This run uses the ASAP7 PDK with modified .lib files. The gates' delay, capacitance and power values were changed, so the results differ from those of the original ASAP7. The other PDK files (.lef, .gds, wire RC) are unchanged.

`src/rtl/button_event_arbiter.sv`:
```
// button_event_arbiter
// Latches one-cycle press pulses from N button front-ends as pending
// requests and grants them round-robin onto one valid/ready event channel.
// After each accepted event the block inserts a GAP-cycle hold-off.
// Optional feature macro: BTN_ARB_DROPCNT_EN adds a saturating 8-bit
// count of lost presses on the drop_cnt port.
module button_event_arbiter #(
   parameter int N   = 4,
   parameter int IDW = 2,
   parameter int GAP = 2
) (
   input  logic           clk,
   input  logic           rst,
   input  logic [N-1:0]   btn_pulse,
   input  logic           evt_ready,
   input  logic           ovf_clr,
   output logic           evt_valid,
   output logic [IDW-1:0] evt_id,
   output logic           busy,
   output logic           overflow
`ifdef BTN_ARB_DROPCNT_EN
   ,
   output logic [7:0]     drop_cnt
`endif
);

   typedef enum logic [1:0] {
      ST_IDLE    = 2'd0,
      ST_OFFER   = 2'd1,
      ST_HOLDOFF = 2'd2
   } state_t;

   localparam logic       HAS_GAP  = (GAP > 0);
   localparam logic [7:0] GAP_LAST = (GAP > 0) ? 8'(GAP - 1) : 8'd0;

   state_t         state_r;
   logic [N-1:0]   pend_r;
   logic [IDW-1:0] rr_ptr_r;
   logic [7:0]     gap_cnt_r;
   logic           evt_valid_r;
   logic [IDW-1:0] evt_id_r;
   logic           busy_r;
   logic           overflow_r;

   logic           accept_s;
   logic [N-1:0]   acc_mask_s;
   logic [N-1:0]   drop_mask_s;
   logic [N-1:0]   pend_nxt_s;
   logic           drop_any_s;
   logic           grant_found_s;
   logic [IDW-1:0] grant_id_s;
   logic [IDW:0]   cand_s;
   logic [IDW-1:0] rr_nxt_s;

   // evt_valid_r is only ever high in OFFER, so it doubles as the state qualifier
   assign accept_s    = evt_valid_r & evt_ready;
   assign drop_mask_s = btn_pulse & pend_r & ~acc_mask_s;
   // A pulse on the index being accepted re-arms it (set wins over clear)
   assign pend_nxt_s  = (pend_r & ~acc_mask_s) | btn_pulse;
   assign drop_any_s  = |drop_mask_s;

   // One-hot mask of the request being retired this cycle
   always_comb begin
      acc_mask_s = {N{1'b0}};
      if (accept_s) begin
         acc_mask_s[evt_id_r] = 1'b1;
      end else begin
         acc_mask_s = {N{1'b0}};
      end
   end

   // Round-robin search upward from rr_ptr with wrap; lowest distance wins,
   // so iterate from the farthest candidate and let nearer ones overwrite
   always_comb begin
      grant_found_s = 1'b0;
      grant_id_s    = {IDW{1'b0}};
      cand_s        = {(IDW+1){1'b0}};
      for (int k = N - 1; k >= 0; k--) begin
         cand_s = {1'b0, rr_ptr_r} + (IDW+1)'(k);
         if (cand_s >= (IDW+1)'(N)) begin
            cand_s = cand_s - (IDW+1)'(N);
         end else begin
            cand_s = cand_s;
         end
         if (pend_r[cand_s[IDW-1:0]]) begin
            grant_found_s = 1'b1;
            grant_id_s    = cand_s[IDW-1:0];
         end else begin
            grant_found_s = grant_found_s;
            grant_id_s    = grant_id_s;
         end
      end
   end

   // Pointer moves to the index just after the accepted grant, modulo N
   always_comb begin
      if (evt_id_r == IDW'(N - 1)) begin
         rr_nxt_s = {IDW{1'b0}};
      end else begin
         rr_nxt_s = evt_id_r + IDW'(1);
      end
   end

`ifdef BTN_ARB_DROPCNT_EN
   logic [7:0] drop_cnt_r;
   logic [7:0] drop_base_s;
   logic [8:0] drop_sum_s;
   logic [7:0] drop_cnt_nxt_s;

   function automatic logic [3:0] popcount(input logic [N-1:0] v);
      logic [3:0] c;
      c = 4'd0;
      for (int i = 0; i < N; i++) begin
         c = c + {3'd0, v[i]};
      end
      return c;
   endfunction

   // Clear and drops in the same cycle: the clear zeroes the base, drops still add
   always_comb begin
      if (ovf_clr) begin
         drop_base_s = 8'd0;
      end else begin
         drop_base_s = drop_cnt_r;
      end
      drop_sum_s = {1'b0, drop_base_s} + {5'd0, popcount(drop_mask_s)};
      if (drop_sum_s[8]) begin
         drop_cnt_nxt_s = 8'd255;
      end else begin
         drop_cnt_nxt_s = drop_sum_s[7:0];
      end
   end

   // Saturating lost-press counter
   always_ff @(posedge clk) begin
      if (rst) begin
         drop_cnt_r <= 8'd0;
      end else begin
         drop_cnt_r <= drop_cnt_nxt_s;
      end
   end

   assign drop_cnt = drop_cnt_r;
`endif

   // Arbiter FSM with pending set, sticky overflow and registered outputs
   always_ff @(posedge clk) begin
      if (rst) begin
         state_r     <= ST_IDLE;
         pend_r      <= {N{1'b0}};
         rr_ptr_r    <= {IDW{1'b0}};
         gap_cnt_r   <= 8'd0;
         evt_valid_r <= 1'b0;
         evt_id_r    <= {IDW{1'b0}};
         busy_r      <= 1'b0;
         overflow_r  <= 1'b0;
      end else begin
         pend_r <= pend_nxt_s;
         if (drop_any_s) begin
            overflow_r <= 1'b1;
         end else if (ovf_clr) begin
            overflow_r <= 1'b0;
         end else begin
            overflow_r <= overflow_r;
         end
         case (state_r)
            ST_IDLE: begin
               if (grant_found_s) begin
                  evt_id_r    <= grant_id_s;
                  evt_valid_r <= 1'b1;
                  busy_r      <= 1'b1;
                  state_r     <= ST_OFFER;
               end else begin
                  state_r <= ST_IDLE;
               end
            end
            ST_OFFER: begin
               if (accept_s) begin
                  evt_valid_r <= 1'b0;
                  rr_ptr_r    <= rr_nxt_s;
                  if (HAS_GAP) begin
                     gap_cnt_r <= GAP_LAST;
                     busy_r    <= 1'b1;
                     state_r   <= ST_HOLDOFF;
                  end else begin
                     busy_r  <= 1'b0;
                     state_r <= ST_IDLE;
                  end
               end else begin
                  state_r <= ST_OFFER;
               end
            end
            ST_HOLDOFF: begin
               if (gap_cnt_r == 8'd0) begin
                  busy_r  <= 1'b0;
                  state_r <= ST_IDLE;
               end else begin
                  gap_cnt_r <= gap_cnt_r - 8'd1;
               end
            end
            default: begin
               state_r     <= ST_IDLE;
               evt_valid_r <= 1'b0;
               busy_r      <= 1'b0;
            end
         endcase
      end
   end

   assign evt_valid = evt_valid_r;
   assign evt_id    = evt_id_r;
   assign busy      = busy_r;
   assign overflow  = overflow_r;

endmodule

```
`config.mk`:
```
export PLATFORM = asap7
export DESIGN_NAME = button_event_arbiter
export DESIGN_NICKNAME = d
export VERILOG_FILES = /design/src/rtl/button_event_arbiter.sv
export SDC_FILE = /design/constraint.sdc
export NUM_CORES = 1
export LEC_CHECK = 0
export ABC_CLOCK_PERIOD_IN_PS = 390
export BUFFER_PORTS_ARGS = -buffer_cell BUFx2_ASAP7_75t_R
export CORE_MARGIN = 1
export CORE_UTILIZATION = 39
export CORNER = TC
export DETAILED_ROUTE_END_ITERATION = 7
export PLACE_DENSITY = 0.67
export SLEW_MARGIN = 40
export SYNTH_ARGS = -nofsm -noshare
export SYNTH_HDL_FRONTEND = slang
export SYNTH_SLANG_ARGS = --single-unit
export TC_NLDM_LIB_FILES = /design/modified/asap7sc7p5t_AO_RVT_TT_nldm_211120.lib /design/modified/asap7sc7p5t_INVBUF_RVT_TT_nldm_220122.lib /design/modified/asap7sc7p5t_OA_RVT_TT_nldm_211120.lib /design/modified/asap7sc7p5t_SIMPLE_RVT_TT_nldm_211120.lib /design/modified/asap7sc7p5t_SEQ_RVT_TT_nldm_220123.lib
export TNS_END_PERCENT = 10
```
`constraint.sdc`:
```
# times in ps, capacitances in fF
create_clock -name clk -period 390 [get_ports clk]
set_input_delay 78 -clock clk [delete_from_list [all_inputs] [get_ports clk]]
set_output_delay 78 -clock clk [all_outputs]
set_load 2 [all_outputs]
```
`asap7_excerpts/config.mk`:
```
# From asap7/config.mk (excerpt)
# The design's config.mk overrides what is set with ?=.
export DONT_USE_CELLS          = *x1p*_ASAP7* *xp*_ASAP7*
export DONT_USE_CELLS          += SDF* ICG*
export IO_PLACER_H             ?= M4
export IO_PLACER_V             ?= M5
export MIN_ROUTING_LAYER       ?= M2
export MIN_CLK_ROUTING_LAYER   ?= M4
export MAX_ROUTING_LAYER       ?= M7
```
`asap7_excerpts/tech.lef`:
```
# From asap7/lef/asap7_tech_1x_201209.lef (excerpt)
LAYER M2
  TYPE ROUTING ;
  DIRECTION HORIZONTAL ;
  WIDTH 0.018 ;
  PITCH 0.045 0.036 ;
END M2
LAYER M3
  TYPE ROUTING ;
  DIRECTION VERTICAL ;
  PITCH 0.036 ;
  WIDTH 0.018 ;
END M3
LAYER M4
  TYPE ROUTING ;
  DIRECTION HORIZONTAL ;
  PITCH 0.048 ;
  WIDTH 0.024 ;
END M4
LAYER M5
  TYPE ROUTING ;
  DIRECTION VERTICAL ;
  PITCH 0.048 ;
  WIDTH 0.024 ;
END M5
LAYER M6
  TYPE ROUTING ;
  DIRECTION HORIZONTAL ;
  PITCH 0.064 ;
  WIDTH 0.032 ;
END M6
LAYER M7
  TYPE ROUTING ;
  DIRECTION VERTICAL ;
  PITCH 0.064 ;
  WIDTH 0.032 ;
  TYPE ROUTING ;
  DIRECTION VERTICAL ;
END M7
# From asap7/lef/asap7sc7p5t_28_R_1x_220121a.lef (excerpt)
SITE asap7sc7p5t
  CLASS CORE ;
  SIZE 0.054 BY 0.270 ;
END asap7sc7p5t
```
`asap7_excerpts/setRC.tcl`:
```
# From asap7/setRC.tcl (excerpt)
# Resistance in kohm and capacitance in fF, per um of wire. Final timing uses extracted values instead.
set_layer_rc -layer M2 -resistance 4.62311E-02 -capacitance 1.84542E-01
set_layer_rc -layer M3 -resistance 3.63251E-02 -capacitance 1.53955E-01
set_layer_rc -layer M4 -resistance 2.03083E-02 -capacitance 1.89434E-01
set_layer_rc -layer M5 -resistance 1.93005E-02 -capacitance 1.71593E-01
set_layer_rc -layer M6 -resistance 1.18619E-02 -capacitance 1.76146E-01
set_layer_rc -layer M7 -resistance 1.25311E-02 -capacitance 1.47030E-01
set_wire_rc -signal -resistance 3.23151E-02 -capacitance 1.73323E-01
set_wire_rc -clock -resistance 5.13971E-02 -capacitance 1.44549E-01
```
`asap7_excerpts/modified/cells.lib`:
```
/* modified .lib (not the original values) */
/* An excerpt, not the whole library; the values are the modified ones that the flow read. It holds,
   for a selection of cell families, the type with the most total area after synthesis of run 1.
   Some cells of the worst setup path after synthesis of run 1 are included. Delay tables are given
   for some arcs of that path, cut to the rows and columns near its slews and loads. The other
   tables are samples, cut to their first index points. All files have the units and conditions of
   the first. Everything else is left out. */
/* /design/modified/asap7sc7p5t_AO_RVT_TT_nldm_211120.lib (modified) */
library (asap7sc7p5t_AO_RVT_TT_nldm_211120) {
  delay_model : table_lookup;
  capacitive_load_unit (1,ff);
  leakage_power_unit : "1pW";
  time_unit : "1ps";
  voltage_unit : "1V";
  input_threshold_pct_fall : 50;
  input_threshold_pct_rise : 50;
  nom_voltage : 0.7;
  output_threshold_pct_fall : 50;
  output_threshold_pct_rise : 50;
  slew_lower_threshold_pct_fall : 10;
  slew_lower_threshold_pct_rise : 10;
  slew_upper_threshold_pct_fall : 90;
  slew_upper_threshold_pct_rise : 90;
  lu_table_template (delay_template_7x7_x1) {
    variable_1 : input_net_transition;
    variable_2 : total_output_net_capacitance;
  }
  cell (AO21x1_ASAP7_75t_R) {
    area : 0.08748;
    leakage_power () {
      value : 134.68;
    }
    pin (Y) {
      direction : output;
      function : "(A1 * A2) + (B)";
    }
    pin (A1) {
      direction : input;
      capacitance : 0.544905;
      rise_capacitance : 0.544905;
      fall_capacitance : 0.536529;
    }
    pin (A2) {
      direction : input;
      capacitance : 0.55862;
      rise_capacitance : 0.55862;
      fall_capacitance : 0.558218;
    }
    pin (B) {
      direction : input;
      capacitance : 0.559322;
      rise_capacitance : 0.55322;
      fall_capacitance : 0.559322;
    }
  }
  cell (AOI211x1_ASAP7_75t_R) {
    area : 0.17496;
    pin (Y) {
      direction : output;
      function : "(!A1 * !B * !C) + (!A2 * !B * !C)";
      timing () {
        related_pin : "A2";
        timing_sense : negative_unate;
        timing_type : combinational;
        cell_fall (delay_template_7x7_x1) {
          index_1 ("20, 40");
          index_2 ("2.88, 5.76, 11.52");
          values ( \
            "43.755, 66.0504, 110.824", \
            "52.7714, 75.3599, 119.762" \
          );
        }
      }
    }
    pin (A1) {
      direction : input;
      capacitance : 0.804925;
      rise_capacitance : 0.797094;
      fall_capacitance : 0.804925;
    }
    pin (A2) {
      direction : input;
      capacitance : 0.886957;
      rise_capacitance : 0.871489;
      fall_capacitance : 0.886957;
    }
    pin (B) {
      direction : input;
      capacitance : 0.863059;
      rise_capacitance : 0.849624;
      fall_capacitance : 0.863059;
    }
    pin (C) {
      direction : input;
      capacitance : 0.944906;
      rise_capacitance : 0.944906;
      fall_capacitance : 0.94424;
    }
  }
}
/* /design/modified/asap7sc7p5t_INVBUF_RVT_TT_nldm_220122.lib (modified) */
library (asap7sc7p5t_INVBUF_RVT_TT_nldm_211120) {
  lu_table_template (delay_template_7x7_x1) {
    variable_1 : input_net_transition;
    variable_2 : total_output_net_capacitance;
  }
  power_lut_template (power_template_7x7_x1) {
    variable_1 : input_transition_time;
    variable_2 : total_output_net_capacitance;
  }
  cell (BUFx2_ASAP7_75t_R) {
    area : 0.0729;
    leakage_power () {
      value : 135.062;
    }
    pin (Y) {
      direction : output;
      function : "A";
      timing () {
        related_pin : "A";
        timing_sense : positive_unate;
        timing_type : combinational;
        cell_rise (delay_template_7x7_x1) {
          index_1 ("5, 10, 20");
          index_2 ("1.44, 2.88, 5.76");
          values ( \
            "18.6816, 22.3392, 28.9302", \
            "20.6426, 24.2234, 30.9352", \
            "24.2064, 27.8114, 34.3733" \
          );
        }
      }
    }
    pin (A) {
      direction : input;
      capacitance : 0.502222;
      rise_capacitance : 0.502222;
      fall_capacitance : 0.502176;
    }
  }
  cell (INVx1_ASAP7_75t_R) {
    area : 0.04374;
    leakage_power () {
      value : 90.0395;
    }
    pin (Y) {
      direction : output;
      function : "!A";
      timing () {
        related_pin : "A";
        timing_sense : negative_unate;
        timing_type : combinational;
        cell_rise (delay_template_7x7_x1) {
          index_1 ("5, 10, 20");
          index_2 ("0.72, 1.44, 2.88");
          values ( \
            "9.60094, 13.6793, 21.6499", \
            "12.0921, 16.1461, 24.0649", \
            "16.1145, 21.2234, 29.4188" \
          );
        }
      }
      internal_power () {
        related_pin : "A";
        rise_power (power_template_7x7_x1) {
          index_1 ("5, 10");
          index_2 ("0.72, 1.44, 2.88");
          values ( \
            "0.0692983, 0.0711115, 0.0723364", \
            "0.0662551, 0.0679657, 0.0684895" \
          );
        }
      }
    }
    pin (A) {
      direction : input;
      capacitance : 0.539337;
      rise_capacitance : 0.539337;
      fall_capacitance : 0.539093;
    }
  }
}
/* /design/modified/asap7sc7p5t_OA_RVT_TT_nldm_211120.lib (modified) */
library (asap7sc7p5t_OA_RVT_TT_nldm_211120) {
  lu_table_template (delay_template_7x7_x1) {
    variable_1 : input_net_transition;
    variable_2 : total_output_net_capacitance;
  }
  cell (OA21x2_ASAP7_75t_R) {
    area : 0.10206;
    leakage_power () {
      value : 229.39;
    }
    pin (Y) {
      direction : output;
      function : "(A1 * B) + (A2 * B)";
      timing () {
        related_pin : "A2";
        timing_sense : positive_unate;
        timing_type : combinational;
        cell_rise (delay_template_7x7_x1) {
          index_1 ("5, 10, 20");
          index_2 ("1.44, 2.88");
          values ( \
            "36.6748, 43.2487", \
            "39.3064, 45.8825", \
            "44.8959, 51.5321" \
          );
        }
      }
    }
    pin (A1) {
      direction : input;
      capacitance : 0.599059;
      rise_capacitance : 0.590917;
      fall_capacitance : 0.599059;
    }
    pin (A2) {
      direction : input;
      capacitance : 0.631682;
      rise_capacitance : 0.630638;
      fall_capacitance : 0.631682;
    }
    pin (B) {
      direction : input;
      capacitance : 0.618466;
      rise_capacitance : 0.618466;
      fall_capacitance : 0.61032;
    }
  }
}
/* /design/modified/asap7sc7p5t_SIMPLE_RVT_TT_nldm_211120.lib (modified) */
library (asap7sc7p5t_SIMPLE_RVT_TT_nldm_211120) {
  lu_table_template (delay_template_7x7_x1) {
    variable_1 : input_net_transition;
    variable_2 : total_output_net_capacitance;
  }
  power_lut_template (power_template_7x7_x1) {
    variable_1 : input_transition_time;
    variable_2 : total_output_net_capacitance;
  }
  cell (AND3x1_ASAP7_75t_R) {
    area : 0.08748;
    leakage_power () {
      value : 128.973;
    }
    pin (Y) {
      direction : output;
      function : "(A * B * C)";
      timing () {
        related_pin : "C";
        timing_sense : positive_unate;
        timing_type : combinational;
        cell_rise (delay_template_7x7_x1) {
          index_1 ("40, 80, 160");
          index_2 ("0.72, 1.44, 2.88");
          values ( \
            "40.2234, 45.5389, 54.6327", \
            "46.4013, 51.8282, 61.0912", \
            "55.1526, 60.8632, 70.3681" \
          );
        }
      }
      internal_power () {
        related_pin : "C";
        rise_power (power_template_7x7_x1) {
          index_1 ("5, 10, 20");
          index_2 ("0.72, 1.44");
          values ( \
            "0.0576899, 0.0602064", \
            "0.0557928, 0.058194", \
            "0.052996, 0.0551746" \
          );
        }
      }
    }
    pin (A) {
      direction : input;
      capacitance : 0.648731;
      rise_capacitance : 0.648012;
      fall_capacitance : 0.648731;
    }
    pin (B) {
      direction : input;
      capacitance : 0.608317;
      rise_capacitance : 0.608317;
      fall_capacitance : 0.595211;
    }
    pin (C) {
      direction : input;
      capacitance : 0.607519;
      rise_capacitance : 0.607519;
      fall_capacitance : 0.593205;
    }
  }
  cell (AND4x2_ASAP7_75t_R) {
    area : 0.11664;
    pin (Y) {
      direction : output;
      function : "(A * B * C * D)";
      timing () {
        related_pin : "A";
        timing_sense : positive_unate;
        timing_type : combinational;
        cell_rise (delay_template_7x7_x1) {
          index_1 ("40, 80");
          index_2 ("1.44, 2.88");
          values ( \
            "58.694, 65.2326", \
            "71.1302, 77.8116" \
          );
        }
      }
    }
    pin (A) {
      direction : input;
      capacitance : 0.653512;
      rise_capacitance : 0.652447;
      fall_capacitance : 0.653512;
    }
    pin (B) {
      direction : input;
      capacitance : 0.606271;
      rise_capacitance : 0.606271;
      fall_capacitance : 0.594244;
    }
    pin (C) {
      direction : input;
      capacitance : 0.603551;
      rise_capacitance : 0.603551;
      fall_capacitance : 0.590077;
    }
    pin (D) {
      direction : input;
      capacitance : 0.622398;
      rise_capacitance : 0.622398;
      fall_capacitance : 0.608441;
    }
  }
  cell (NAND2x1_ASAP7_75t_R) {
    area : 0.08748;
    leakage_power () {
      value : 119.519;
    }
    pin (Y) {
      direction : output;
      function : "(!A) + (!B)";
    }
    pin (A) {
      direction : input;
      capacitance : 0.950576;
      rise_capacitance : 0.950576;
      fall_capacitance : 0.915812;
    }
    pin (B) {
      direction : input;
      capacitance : 0.950718;
      rise_capacitance : 0.949289;
      fall_capacitance : 0.950718;
    }
  }
  cell (NAND3x1_ASAP7_75t_R) {
    area : 0.16038;
    pin (Y) {
      direction : output;
      function : "(!A) + (!B) + (!C)";
      timing () {
        related_pin : "C";
        timing_sense : negative_unate;
        timing_type : combinational;
        cell_rise (delay_template_7x7_x1) {
          index_1 ("40, 80");
          index_2 ("0.72, 1.44, 2.88");
          values ( \
            "38.0716, 43.0547, 51.6991", \
            "52.6223, 59.3908, 70.891" \
          );
        }
      }
    }
    pin (A) {
      direction : input;
      capacitance : 1.24184;
      rise_capacitance : 1.24079;
      fall_capacitance : 1.24184;
    }
    pin (B) {
      direction : input;
      capacitance : 1.20992;
      rise_capacitance : 1.20992;
      fall_capacitance : 1.15888;
    }
    pin (C) {
      direction : input;
      capacitance : 1.15968;
      rise_capacitance : 1.15968;
      fall_capacitance : 1.10383;
    }
  }
  cell (NOR2x1_ASAP7_75t_R) {
    area : 0.08748;
    leakage_power () {
      value : 172.332;
    }
    pin (Y) {
      direction : output;
      function : "(!A * !B)";
      timing () {
        related_pin : "A";
        timing_sense : negative_unate;
        timing_type : combinational;
        cell_rise (delay_template_7x7_x1) {
          index_1 ("5, 10, 20");
          index_2 ("0.72, 1.44, 2.88");
          values ( \
            "11.6802, 15.211, 22.1669", \
            "13.5724, 17.1312, 24.1233", \
            "16.5768, 20.5368, 27.5664" \
          );
        }
      }
    }
    pin (A) {
      direction : input;
      capacitance : 0.901224;
      rise_capacitance : 0.867369;
      fall_capacitance : 0.901224;
    }
    pin (B) {
      direction : input;
      capacitance : 0.915462;
      rise_capacitance : 0.915462;
      fall_capacitance : 0.913239;
    }
  }
  cell (OR3x1_ASAP7_75t_R) {
    area : 0.08748;
    leakage_power () {
      value : 141.265;
    }
    pin (Y) {
      direction : output;
      function : "(A) + (B) + (C)";
      timing () {
        related_pin : "A";
        timing_sense : positive_unate;
        timing_type : combinational;
        cell_rise (delay_template_7x7_x1) {
          index_1 ("5, 10");
          index_2 ("0.72, 1.44, 2.88");
          values ( \
            "20.4892, 25.2021, 34.1583", \
            "23.0698, 27.7737, 36.7441" \
          );
        }
      }
    }
    pin (A) {
      direction : input;
      capacitance : 0.573764;
      rise_capacitance : 0.573764;
      fall_capacitance : 0.57173;
    }
    pin (B) {
      direction : input;
      capacitance : 0.53647;
      rise_capacitance : 0.525491;
      fall_capacitance : 0.53647;
    }
    pin (C) {
      direction : input;
      capacitance : 0.536748;
      rise_capacitance : 0.524744;
      fall_capacitance : 0.536748;
    }
  }
  cell (XNOR2x2_ASAP7_75t_R) {
    area : 0.16038;
    leakage_power () {
      value : 390.286;
    }
    pin (Y) {
      direction : output;
      function : "(A * B) + (!A * !B)";
      timing () {
        related_pin : "A";
        timing_sense : positive_unate;
        timing_type : combinational;
        when : "B";
        cell_rise (delay_template_7x7_x1) {
          index_1 ("5, 10");
          index_2 ("1.44, 2.88");
          values ( \
            "32.6224, 38.1279", \
            "34.3424, 39.8472" \
          );
        }
      }
    }
    pin (A) {
      direction : input;
      capacitance : 1.03101;
      rise_capacitance : 1.0265;
      fall_capacitance : 1.03101;
    }
    pin (B) {
      direction : input;
      capacitance : 0.996769;
      rise_capacitance : 0.996769;
      fall_capacitance : 0.885916;
    }
  }
}
/* /design/modified/asap7sc7p5t_SEQ_RVT_TT_nldm_220123.lib (modified) */
library (asap7sc7p5t_SEQ_RVT_TT_nldm_220123) {
  lu_table_template (delay_template_7x7) {
    variable_1 : input_net_transition;
    variable_2 : total_output_net_capacitance;
  }
  power_lut_template (passive_power_template_7x1) {
    variable_1 : input_transition_time;
  }
  cell (DFFHQNx1_ASAP7_75t_R) {
    area : 0.2916;
    leakage_power () {
      value : 241.224;
    }
    pin (QN) {
      direction : output;
      function : "IQN";
      timing () {
        related_pin : "CLK";
        timing_sense : non_unate;
        timing_type : rising_edge;
        cell_rise (delay_template_7x7) {
          index_1 ("5, 10");
          index_2 ("1.44, 2.88, 5.76, 11.52");
          values ( \
            "65.2157, 75.2156, 91.9831, 121.763", \
            "67.397, 77.399, 94.1643, 123.944" \
          );
        }
      }
    }
    pin (CLK) {
      direction : input;
      capacitance : 0.484231;
      rise_capacitance : 0.483956;
      fall_capacitance : 0.484231;
      internal_power () {
        when : "(!D * !QN)";
        fall_power (passive_power_template_7x1) {
          index_1 ("5, 10");
          values ( \
            "0.367256, 0.365059" \
          );
        }
      }
    }
    pin (D) {
      direction : input;
      capacitance : 0.569998;
      rise_capacitance : 0.569998;
      fall_capacitance : 0.56682;
    }
    ff (IQN,IQNN) {
      clocked_on : "CLK";
      next_state : "!D";
    }
  }
}
```
# results with the modified .lib
Use of the excerpt's cells after synthesis of run 1

Cells by type:

| cell             | number | area (um2) |
|---|---|---|
| DFFHQNx1         | 21     | 6.124 |
| INVx1            | 23     | 1.006 |
| AND3x1           | 11     | 0.962 |
| OA21x2           | 9      | 0.919 |
| AO21x1           | 8      | 0.700 |
| OR3x1            | 7      | 0.612 |
| AOI211x1         | 3      | 0.525 |
| NAND2x1          | 5      | 0.437 |
| NOR2x1           | 5      | 0.437 |
| BUFx2            | 5      | 0.364 |
| AND4x2           | 3      | 0.350 |
| NAND3x1          | 2      | 0.321 |
| XNOR2x2          | 1      | 0.160 |
| other types (13) | 36     | 4.039 |
| all cells        | 139    | 16.957 |

Worst setup path after synthesis of run 1, arc by arc

No wires, ideal clock.

Path kind: register -> register
Clock arrival at the launching flip-flop: 0.0 ps

Arc by arc:

| cell     | arc     | transitions | input transition (ps) | fanout | load (fF) | arc delay (ps) | output arrival (ps) |
|---|---|---|---|---|---|---|---|
| DFFHQNx1 | CLK->QN | rise->rise  | 0.0                   | 5      | 4.02      | 79.7           | 79.7 |
| AND4x2   | A->Y    | rise->rise  | 58.6                  | 2      | 1.48      | 64.7           | 144.3 |
| AOI211x1 | A2->Y   | rise->fall  | 24.6                  | 5      | 3.72      | 52.4           | 196.7 |
| NAND3x1  | C->Y    | fall->rise  | 78.8                  | 3      | 1.90      | 62.6           | 259.3 |
| AND3x1   | C->Y    | rise->rise  | 63.6                  | 1      | 0.63      | 43.2           | 302.5 |
| OA21x2   | A2->Y   | rise->rise  | 18.1                  | 1      | 0.57      | 39.8           | 342.3 |

Arrival time: 342.3 ps
Data required time: 363.4 ps
Slack: 21.1 ps

# results with the modified .lib
==> results of run 1 <==
## power by group
part | internal (uW) | switching [uW]
registers | 43.4 | 4.05
clock network | 8.40 | 20.6
logic | 12.7 | 16.4
total | 64.5 | 41.1
## cell usage after synthesis (all sizes together)
master	count
XNOR2	1
AND2	5
AO32	1
AOI211	3
XOR2	1
OR3	7
OR4	5
AO222	1
OA211	3
AOI21	6
NAND3	2
AND3	11
NOR2	5
AND4	10
AO221	1
OA21	9
AO21	8
INV	23
BUF	7
OR2	1
OAI21	2
NAND2	5
AND5	1
DFFHQN	21
## worst max-delay path, cell delays in order, from the launching register on
cell	delay [ps]
DFFHQNx1	83
AND4x2	60
AOI211x1	57
NAND3x1	70
AND3x1	46
OA21x2	42
## per-stage QoR
step,instance area [um2],power (uW),hold slack (ps),utilization (%)
6_report,19.7,106,44.1,46.6
5_1_grt,19.7,110,42.2,46.6
4_1_cts,19.7,106,43.3,46.6
3_5_place_dp,19.4,78.5,90.6,45.9
3_3_place_gp,19.4,78.3,89.2,45.9
2_1_floorplan,17.0,72.0,86.3,-
## cell type report
type,instances,area (um2)
clock inverters,1,0.0729
clock buffers,3,0.219
flip-flops and latches,21,6.12
fillers,216,22.6
inverters,23,1.01
well taps,48,1.40
multi-input cells,88,9.17
repair buffers,22,1.75
## cell families (layout without fill, tap and decap cells)
logic type | count (synthesis) | in the layout | synth area share (%)
DFF | 21 | 21 | 36.1
xor gates and xnor gates | 2 | 2 | 1.89
and+or+nand+nor | 52 | 52 | 29.4
AOI/OAI and AO/OA | 34 | 34 | 22.8
buffers and inverters | 30 | 49 | 9.80
## cells in the final DEF (no fill, tap or decap), types with 6 or more instances in the layout
cell	count
INVx1	23
DFFHQNx1	21
BUFx2	15
AND3x1	11
BUFx3	10
OA21x2	9
AO21x1	8
OR3x1	7
AND4x1	7
AOI21x1	6
## state kept, by name (all words and copies together), names as in the netlist
| signal | count |
|---|---|
| busy | 1 |
| evt_id | 2 |
| evt_valid | 1 |
| gap_cnt_r | 8 |
| overflow | 1 |
| pend_r | 4 |
| rr_ptr_r | 2 |
| state_r | 2 |
## routing by layer
layer	up-vias	routed length (um)	GRT usage [%]
M7	-	0	0
M6	0	0	0
M5	0	16	2.64
M4	16	13	1.26
M3	43	165	11.8
M2	672	110	9.59
M1	524	-	-
## final timing paths
path / start / to / slack (ps)
worst max-delay path: gap_cnt_r[2] / gap_cnt_r[2] / 19
worst min-delay path: btn_pulse[3] / pend_r[3] / 44
worst max register to register: gap_cnt_r[2] / gap_cnt_r[2] / 19
worst min register to register: busy / busy / 88
==> metrics.cfg, run 1 <==
[outcome]
outcome=complete, no violations

[detailed_routing]
drtIter0Drc=24
routed_wirelength_um=305
drc_errors=0
routed-via-count=1255
post_drt_wl_per_cell_um=1.48
viasPerCell=6.09
dr.pass1.iters=2
drtAntennaViolNets=0

[place]
io_buffers=12
hpwlAfterDp_um=248
pre_cts_ws_ps=21.7
post-place-cells=202
routabilityCongestion=0.481

[sta]
grt_setup_unrepaired=false
finClkSkew_ps=4.95
period_needed_ps=371
timing.fmax_mhz=2690
setup_ws_ps=18.8
hold_violations=0
setup_violations=0
worst-slew-pin-transition_ps=97.4
setup_tns_ps=0
drv_slew=0
period_share_pct=95.2
slew_headroom_pct=69.6

[worst_setup_path]
cp.arrival_ps=411
worstPathRequired_ps=430
crit_fanout=5
critical_path_class=reg2reg
critPathLaunchType=flop
end_kind=flop
r2r_cells=5

[job]
max-cap-violations=0

[global_routing]
grt_pass1_vias=1229
grt_pass1_wl_um=506
overflow=0
grt_max_degree=13
grt_use_total_pct=5.26

[hold_path]
hp-class=in2reg
hold_depth=3

[logic_synthesis]
synth_seq_cells=21
synth_top_area_share_pct=36.1
synth_top_cell_by_area=DFFHQNx1
synth_area_leaders=DFFHQNx1 (36%), INVx1 (5.9%), AND3x1 (5.7%)
synth_seq_area_share_pct=36.1
synth_cell_type_count=26
ys_warn_count=1
syn_area_per_cell_um2=0.122
netlist_area_um2=17.0
syn-num-nets=147
syn_inst=139

[floorplan]
coreArea_um2=42.3
io_pins=13
initial_core_util_pct=40.0
die_w_um=8.59
die_h_um=8.59
fp-row-count=24
fp.dieArea_um2=73.8

[clock_network]
numCtsBuffers=3
post_cts_resized=0
clkTransAtPathRegs_ps=42
worstSkewPairLatency_ps=53
cts_tree=done
cts.sinks=21
cts_setup_buffers=0
cts_htree_levels=1
clock-root-buffer=BUFx2
cts_buffer_depth=2
postCtsHoldBufs=0

[pwr]
p_leak_uw=0.0204
ir_drop_mv=1.11
powerDensity_nw_per_um2=5350

[cells_and_area]
fin_cells=206
diodes=0
synthToLayoutAreaGrowth_pct=16.4
layout.nets=167
drive_above_1_share_pct=31.6

(Power assumes the default switching activity.)
==> inputs of run 2 (changes only) <==
MAX_ROUTING_LAYER = M5   (was default)
PLACE_DENSITY = 0.6   (was 0.67)
# results with the modified .lib
==> metrics.cfg, run 2 (same netlist as run 1, synthesis figures left out) <==
[outcome]
outcome=complete, no violations

[sta]
timing.fmax_mhz=2740  ; +1.9%
period_share_pct=93.4  ; -1.8 points
worst-slew-pin-transition_ps=106  ; +8.25 ps
finClkSkew_ps=4.64  ; -0.309 ps
drv_slew=0  ; unchanged
setup_violations=0  ; unchanged
hold_ws_ps=44.3  ; +0.227 ps
hold_violations=0  ; unchanged
grt_setup_unrepaired=false
setup_tns_ps=0  ; unchanged
slew_headroom_pct=67.0  ; -2.6 points
period_needed_ps=364  ; -6.83 ps

[job]
max-cap-violations=0  ; unchanged

[cells_and_area]
regArea_um2=6.12  ; unchanged
most-common-layout-cells=INVx1 (23), DFFHQNx1 (21), BUFx2 (16), AND3x1 (11)
top_register=gap_cnt_r
reg.largest.list=gap_cnt_r x8, pend_r x4
synthToLayoutAreaGrowth_pct=15.9
diodes=0  ; unchanged
drive_above_1_share_pct=31.2  ; -0.44 points
largest_reg_flops=8  ; unchanged
layout.nets=166  ; -0.60%
final_area_um2=19.7  ; -0.44%
mostFrequentLayoutCell=INVx1
fillCellCount=227  ; +5.1%
multi_input_area_um2=9.17  ; unchanged

[worst_setup_path]
end_kind=flop
reg2reg_setup_slack_ps=26  ; +7 ps
cp.arrival_ps=405  ; -6 ps
path_buf_inv=0  ; unchanged
critPathSlowestCell=DFFHQNx1
critical_path_class=reg2reg
worstPathRequired_ps=431  ; about the same
path_cells=AND4x2 -> AOI211x1 -> NAND3x1 -> AND3x1 -> OA21x2
critPathMaxStageDelay_ps=83  ; about the same
cpLargestDelayFamily=simple AND/OR/NAND/NOR gates
critPathLaunchType=flop
crit_fanout=5  ; unchanged

[detailed_routing]
dr.pass1.iters=2  ; unchanged
routed-via-count=1251  ; -0.32%
top_layer=M5
post_drt_wl_per_cell_um=1.50  ; +1.5%
viasPerCell=6.10  ; +0.17%
wl_m3_um=148  ; -10%
routed_wirelength_um=308  ; +0.98%
wl_m2_um=132  ; +20%
drtIter0Drc=22  ; -8.3%
drc_errors=0  ; unchanged
drtAntennaViolNets=0  ; unchanged
wl_m4_um=15  ; +15%

[clock_network]
numCtsBuffers=3  ; unchanged
cts_tree=done
cts.sinks=21  ; unchanged
postCtsHoldBufs=0  ; unchanged
post_cts_resized=0  ; unchanged
cts_buffer_depth=2  ; unchanged
cts_setup_buffers=0  ; unchanged
clock-root-buffer=BUFx2
clkTransAtPathRegs_ps=41  ; about the same
cts_htree_levels=1  ; unchanged
worstSkewPairLatency_ps=53  ; about the same

[global_routing]
grt_pass1_vias=1197  ; -2.6%
overflow=0  ; unchanged
grt_max_degree=12  ; -1
grt_pass1_wl_um=506  ; unchanged
grt_use_total_pct=6.78  ; +1.5 points

[place]
routabilityCongestion=0.510  ; +6.1%
hpwlAfterDp_um=242  ; -2.3%
placed_area_um2=19.4  ; -0.45%
io_buffers=12  ; unchanged

[hold_path]
hp-class=in2reg

[pwr]
ir_drop_mv=0.963  ; -14%
p_leak_uw=0.0202  ; -1.2%
powerDensity_nw_per_um2=5430  ; +1.5%
finalPower_uw=107  ; +1.0%

[floorplan]
io_pins=13  ; unchanged
initial_core_util_pct=40.0  ; unchanged
die_h_um=8.59  ; unchanged
die_w_um=8.59  ; unchanged
fp-row-count=24  ; unchanged
coreArea_um2=42.3  ; unchanged
fp.dieArea_um2=73.8  ; unchanged

## run 2: cell types whose count changed in the layout (fill, tap and decap cells not counted), sizes merged
cell	delta
INV	-1
## run 2: cell type report
| cell class | instances | area share [%] |
|---|---|---|
| Sequential cell | 21 | 31.2 |
| Multi-Input combinational cell | 88 | 46.7 |
| Tap cell | 48 | 7.12 |
| Clock buffer | 4 | 1.48 |
| Timing Repair Buffer | 21 | 8.46 |
| Inverter | 23 | 5.12 |
## run 2: final timing paths
path | from | endpoint | cells after the start
worst max-delay path | gap_cnt_r[2] | gap_cnt_r[2] | 5
worst min-delay path | btn_pulse[3] | pend_r[3] | 3
worst max register to register | gap_cnt_r[2] | gap_cnt_r[2] | 5
worst min register to register | busy | busy | 2
## run 2: tightest hold or removal path: cells and delay by family
family	cells	cell delay, ps
AO/OA/AOI/OAI	1	14
buffers and inverters	2	29
## run 2: power by group
part           total (uW)  switching, uW  internal, uW
clock network        30.2           20.0          10.2
logic                29.1           16.6          12.6
registers            47.4           4.01          43.4
total                 107           40.6          66.2
## run 2: metrics by stage
stage | instances | util [%] | worst slack (ps)
floorplan | 139 | - | 21.1
global placement | 201 | 45.7 | 37.4
detailed placement | 201 | 45.7 | 26.8
CTS | 205 | 46.4 | 25.8
global route | 205 | 46.4 | 14.5
finish | 205 | 46.4 | 25.6
## run 2: metal layers
layer / up-vias / GRT usage (%)
M7: - / -
M3: 51 / 9.45
M1: 522 / -
M2: 666 / 12.5
M5: 0 / 2.18
M4: 12 / 1.26
M6: 0 / -
==> inputs of run 3 (changes only) <==
CELL_PAD_IN_SITES_DETAIL_PLACEMENT = 1   (was default)
CELL_PAD_IN_SITES_GLOBAL_PLACEMENT = 1   (was default)
PLACE_DENSITY = 0.72   (was 0.6)
TNS_END_PERCENT = 100   (was 10)
# results with the modified .lib
==> metrics.cfg, run 3 (same netlist as run 1, synthesis figures left out) <==
[outcome]
outcome=complete, no violations

[clock_network]
numCtsBuffers=3  ; unchanged
clkTransAtPathRegs_ps=40  ; about the same
cts_tree=done
postCtsHoldBufs=0  ; unchanged
post_cts_resized=0  ; unchanged
cts_setup_buffers=0  ; unchanged
worstSkewPairLatency_ps=52  ; about the same
cts.sinks=21  ; unchanged
clock-root-buffer=BUFx2
cts_htree_levels=1  ; unchanged
cts_buffer_depth=2  ; unchanged

[floorplan]
fp-row-count=24  ; unchanged
die_h_um=8.59  ; unchanged
coreArea_um2=42.3  ; unchanged
initial_core_util_pct=40.0  ; unchanged
io_pins=13  ; unchanged
fp.dieArea_um2=73.8  ; unchanged
die_w_um=8.59  ; unchanged

[pwr]
ir_drop_mv=1.11  ; +15%
p_leak_uw=0.0205  ; +1.8%
powerDensity_nw_per_um2=5400  ; -0.69%
finalPower_uw=107  ; +0.19%

[place]
hpwlAfterDp_um=276  ; +14%
io_buffers=12  ; unchanged
routabilityCongestion=0.513  ; +0.59%
placed_area_um2=19.5  ; +0.90%

[sta]
setup_tns_ps=0  ; unchanged
timing.fmax_mhz=2750  ; +0.30%
slew_headroom_pct=69.4  ; +2.4 points
period_share_pct=93.1  ; -0.28 points
grt_setup_unrepaired=false
hold_violations=0  ; unchanged
setup_violations=0  ; unchanged
period_needed_ps=363  ; -1.09 ps
hold_ws_ps=46.1  ; +1.80 ps
worst-slew-pin-transition_ps=98.0  ; -7.63 ps
finClkSkew_ps=3.82  ; -0.820 ps
drv_slew=0  ; unchanged

[cells_and_area]
drive_above_1_share_pct=32.1  ; +0.87 points
most-common-layout-cells=INVx1 (23), DFFHQNx1 (21), BUFx2 (16), AND3x1 (11), BUFx3 (11)
final_area_um2=19.8  ; +0.89%
fin_util_pct=46.8  ; +0.41 points
multi_input_area_um2=9.17  ; unchanged
layout.nets=168  ; +1.2%
regArea_um2=6.12  ; unchanged
synthToLayoutAreaGrowth_pct=16.9
mostFrequentLayoutCell=INVx1
fillCellCount=296  ; +30%
diodes=0  ; unchanged
largest_reg_flops=8  ; unchanged
top_register=gap_cnt_r
reg.largest.list=gap_cnt_r x8, pend_r x4

[detailed_routing]
drtIter0Drc=31  ; +41%
drtAntennaViolNets=0  ; unchanged
drc_errors=0  ; unchanged
routed_wirelength_um=339  ; +10%
dr.pass1.iters=3  ; +1
wl_m2_um=149  ; +13%
viasPerCell=5.95  ; -2.5%
post_drt_wl_per_cell_um=1.64  ; +9.0%
wl_m3_um=162  ; +9.5%
routed-via-count=1231  ; -1.6%
wl_m4_um=10  ; -33%

[worst_setup_path]
crit_fanout=5  ; unchanged
worstPathRequired_ps=430  ; about the same
end_kind=flop
critPathLaunchType=flop
cp.arrival_ps=403  ; -2 ps
critical_path_class=reg2reg

[hold_path]
hp-class=in2reg

[global_routing]
grt_max_degree=12  ; unchanged
grt_use_total_pct=7.62  ; +0.84 points
overflow=0  ; unchanged
grt_pass1_vias=1215  ; +1.5%
grt_pass1_wl_um=555  ; +9.7%

[job]
max-cap-violations=0  ; unchanged

-- run 3: cell types whose count changed in the layout (fill, tap and decap cells not counted), sizes merged --
cell	before	now
BUF	25	27
-- run 3: worst paths after layout --
| kind | startpoint | endpoint | slack [ps] | depth (start not counted) |
|---|---|---|---|---|
| worst max-delay path | gap_cnt_r[2] | gap_cnt_r[2] | 27 | 5 |
| worst max register to register | gap_cnt_r[2] | gap_cnt_r[2] | 27 | 5 |
| worst min register to register | busy | busy | 87 | 2 |
| worst min-delay path | btn_pulse[3] | pend_r[3] | 46 | 3 |
-- run 3: final cells by class --
type	count	area share (%)
Timing Repair Buffer	23	9.26
Clock buffer	4	1.47
Sequential cell	21	30.9
Tap cell	48	7.06
Inverter	23	5.07
Multi-Input combinational cell	88	46.3
-- run 3: routing by layer --
metal	share of wire [%]	up-vias	track usage (%)
M1	-	526	-
M2	44	652	13.0
M3	48	36	11.4
M4	2.9	17	1.26
M5	4.7	0	2.87
M6	0	0	-
M7	0	-	-
-- run 3: power breakdown --
| group | internal (uW) | switching [uW] |
|---|---|---|
| registers | 43.4 | 3.74 |
| logic | 12.6 | 17.0 |
| clock network | 10.2 | 20.0 |
-- run 3: metrics by stage --
stage / setup WS (ps) / std cells
6_report: 26.7 / 207
5_1_grt: 14.4 / 207
4_1_cts: 25.4 / 207
3_5_place_dp: 26.6 / 203
3_3_place_gp: 36.6 / 203
2_1_floorplan: 21.1 / 139
-- run 3: worst max-delay path: stages, from the launching register on --
cell and delay [ps]:
DFFHQNx1 82, AND4x2 59, AOI211x1 57, NAND3x1 67, AND3x1 45, OA21x2 42
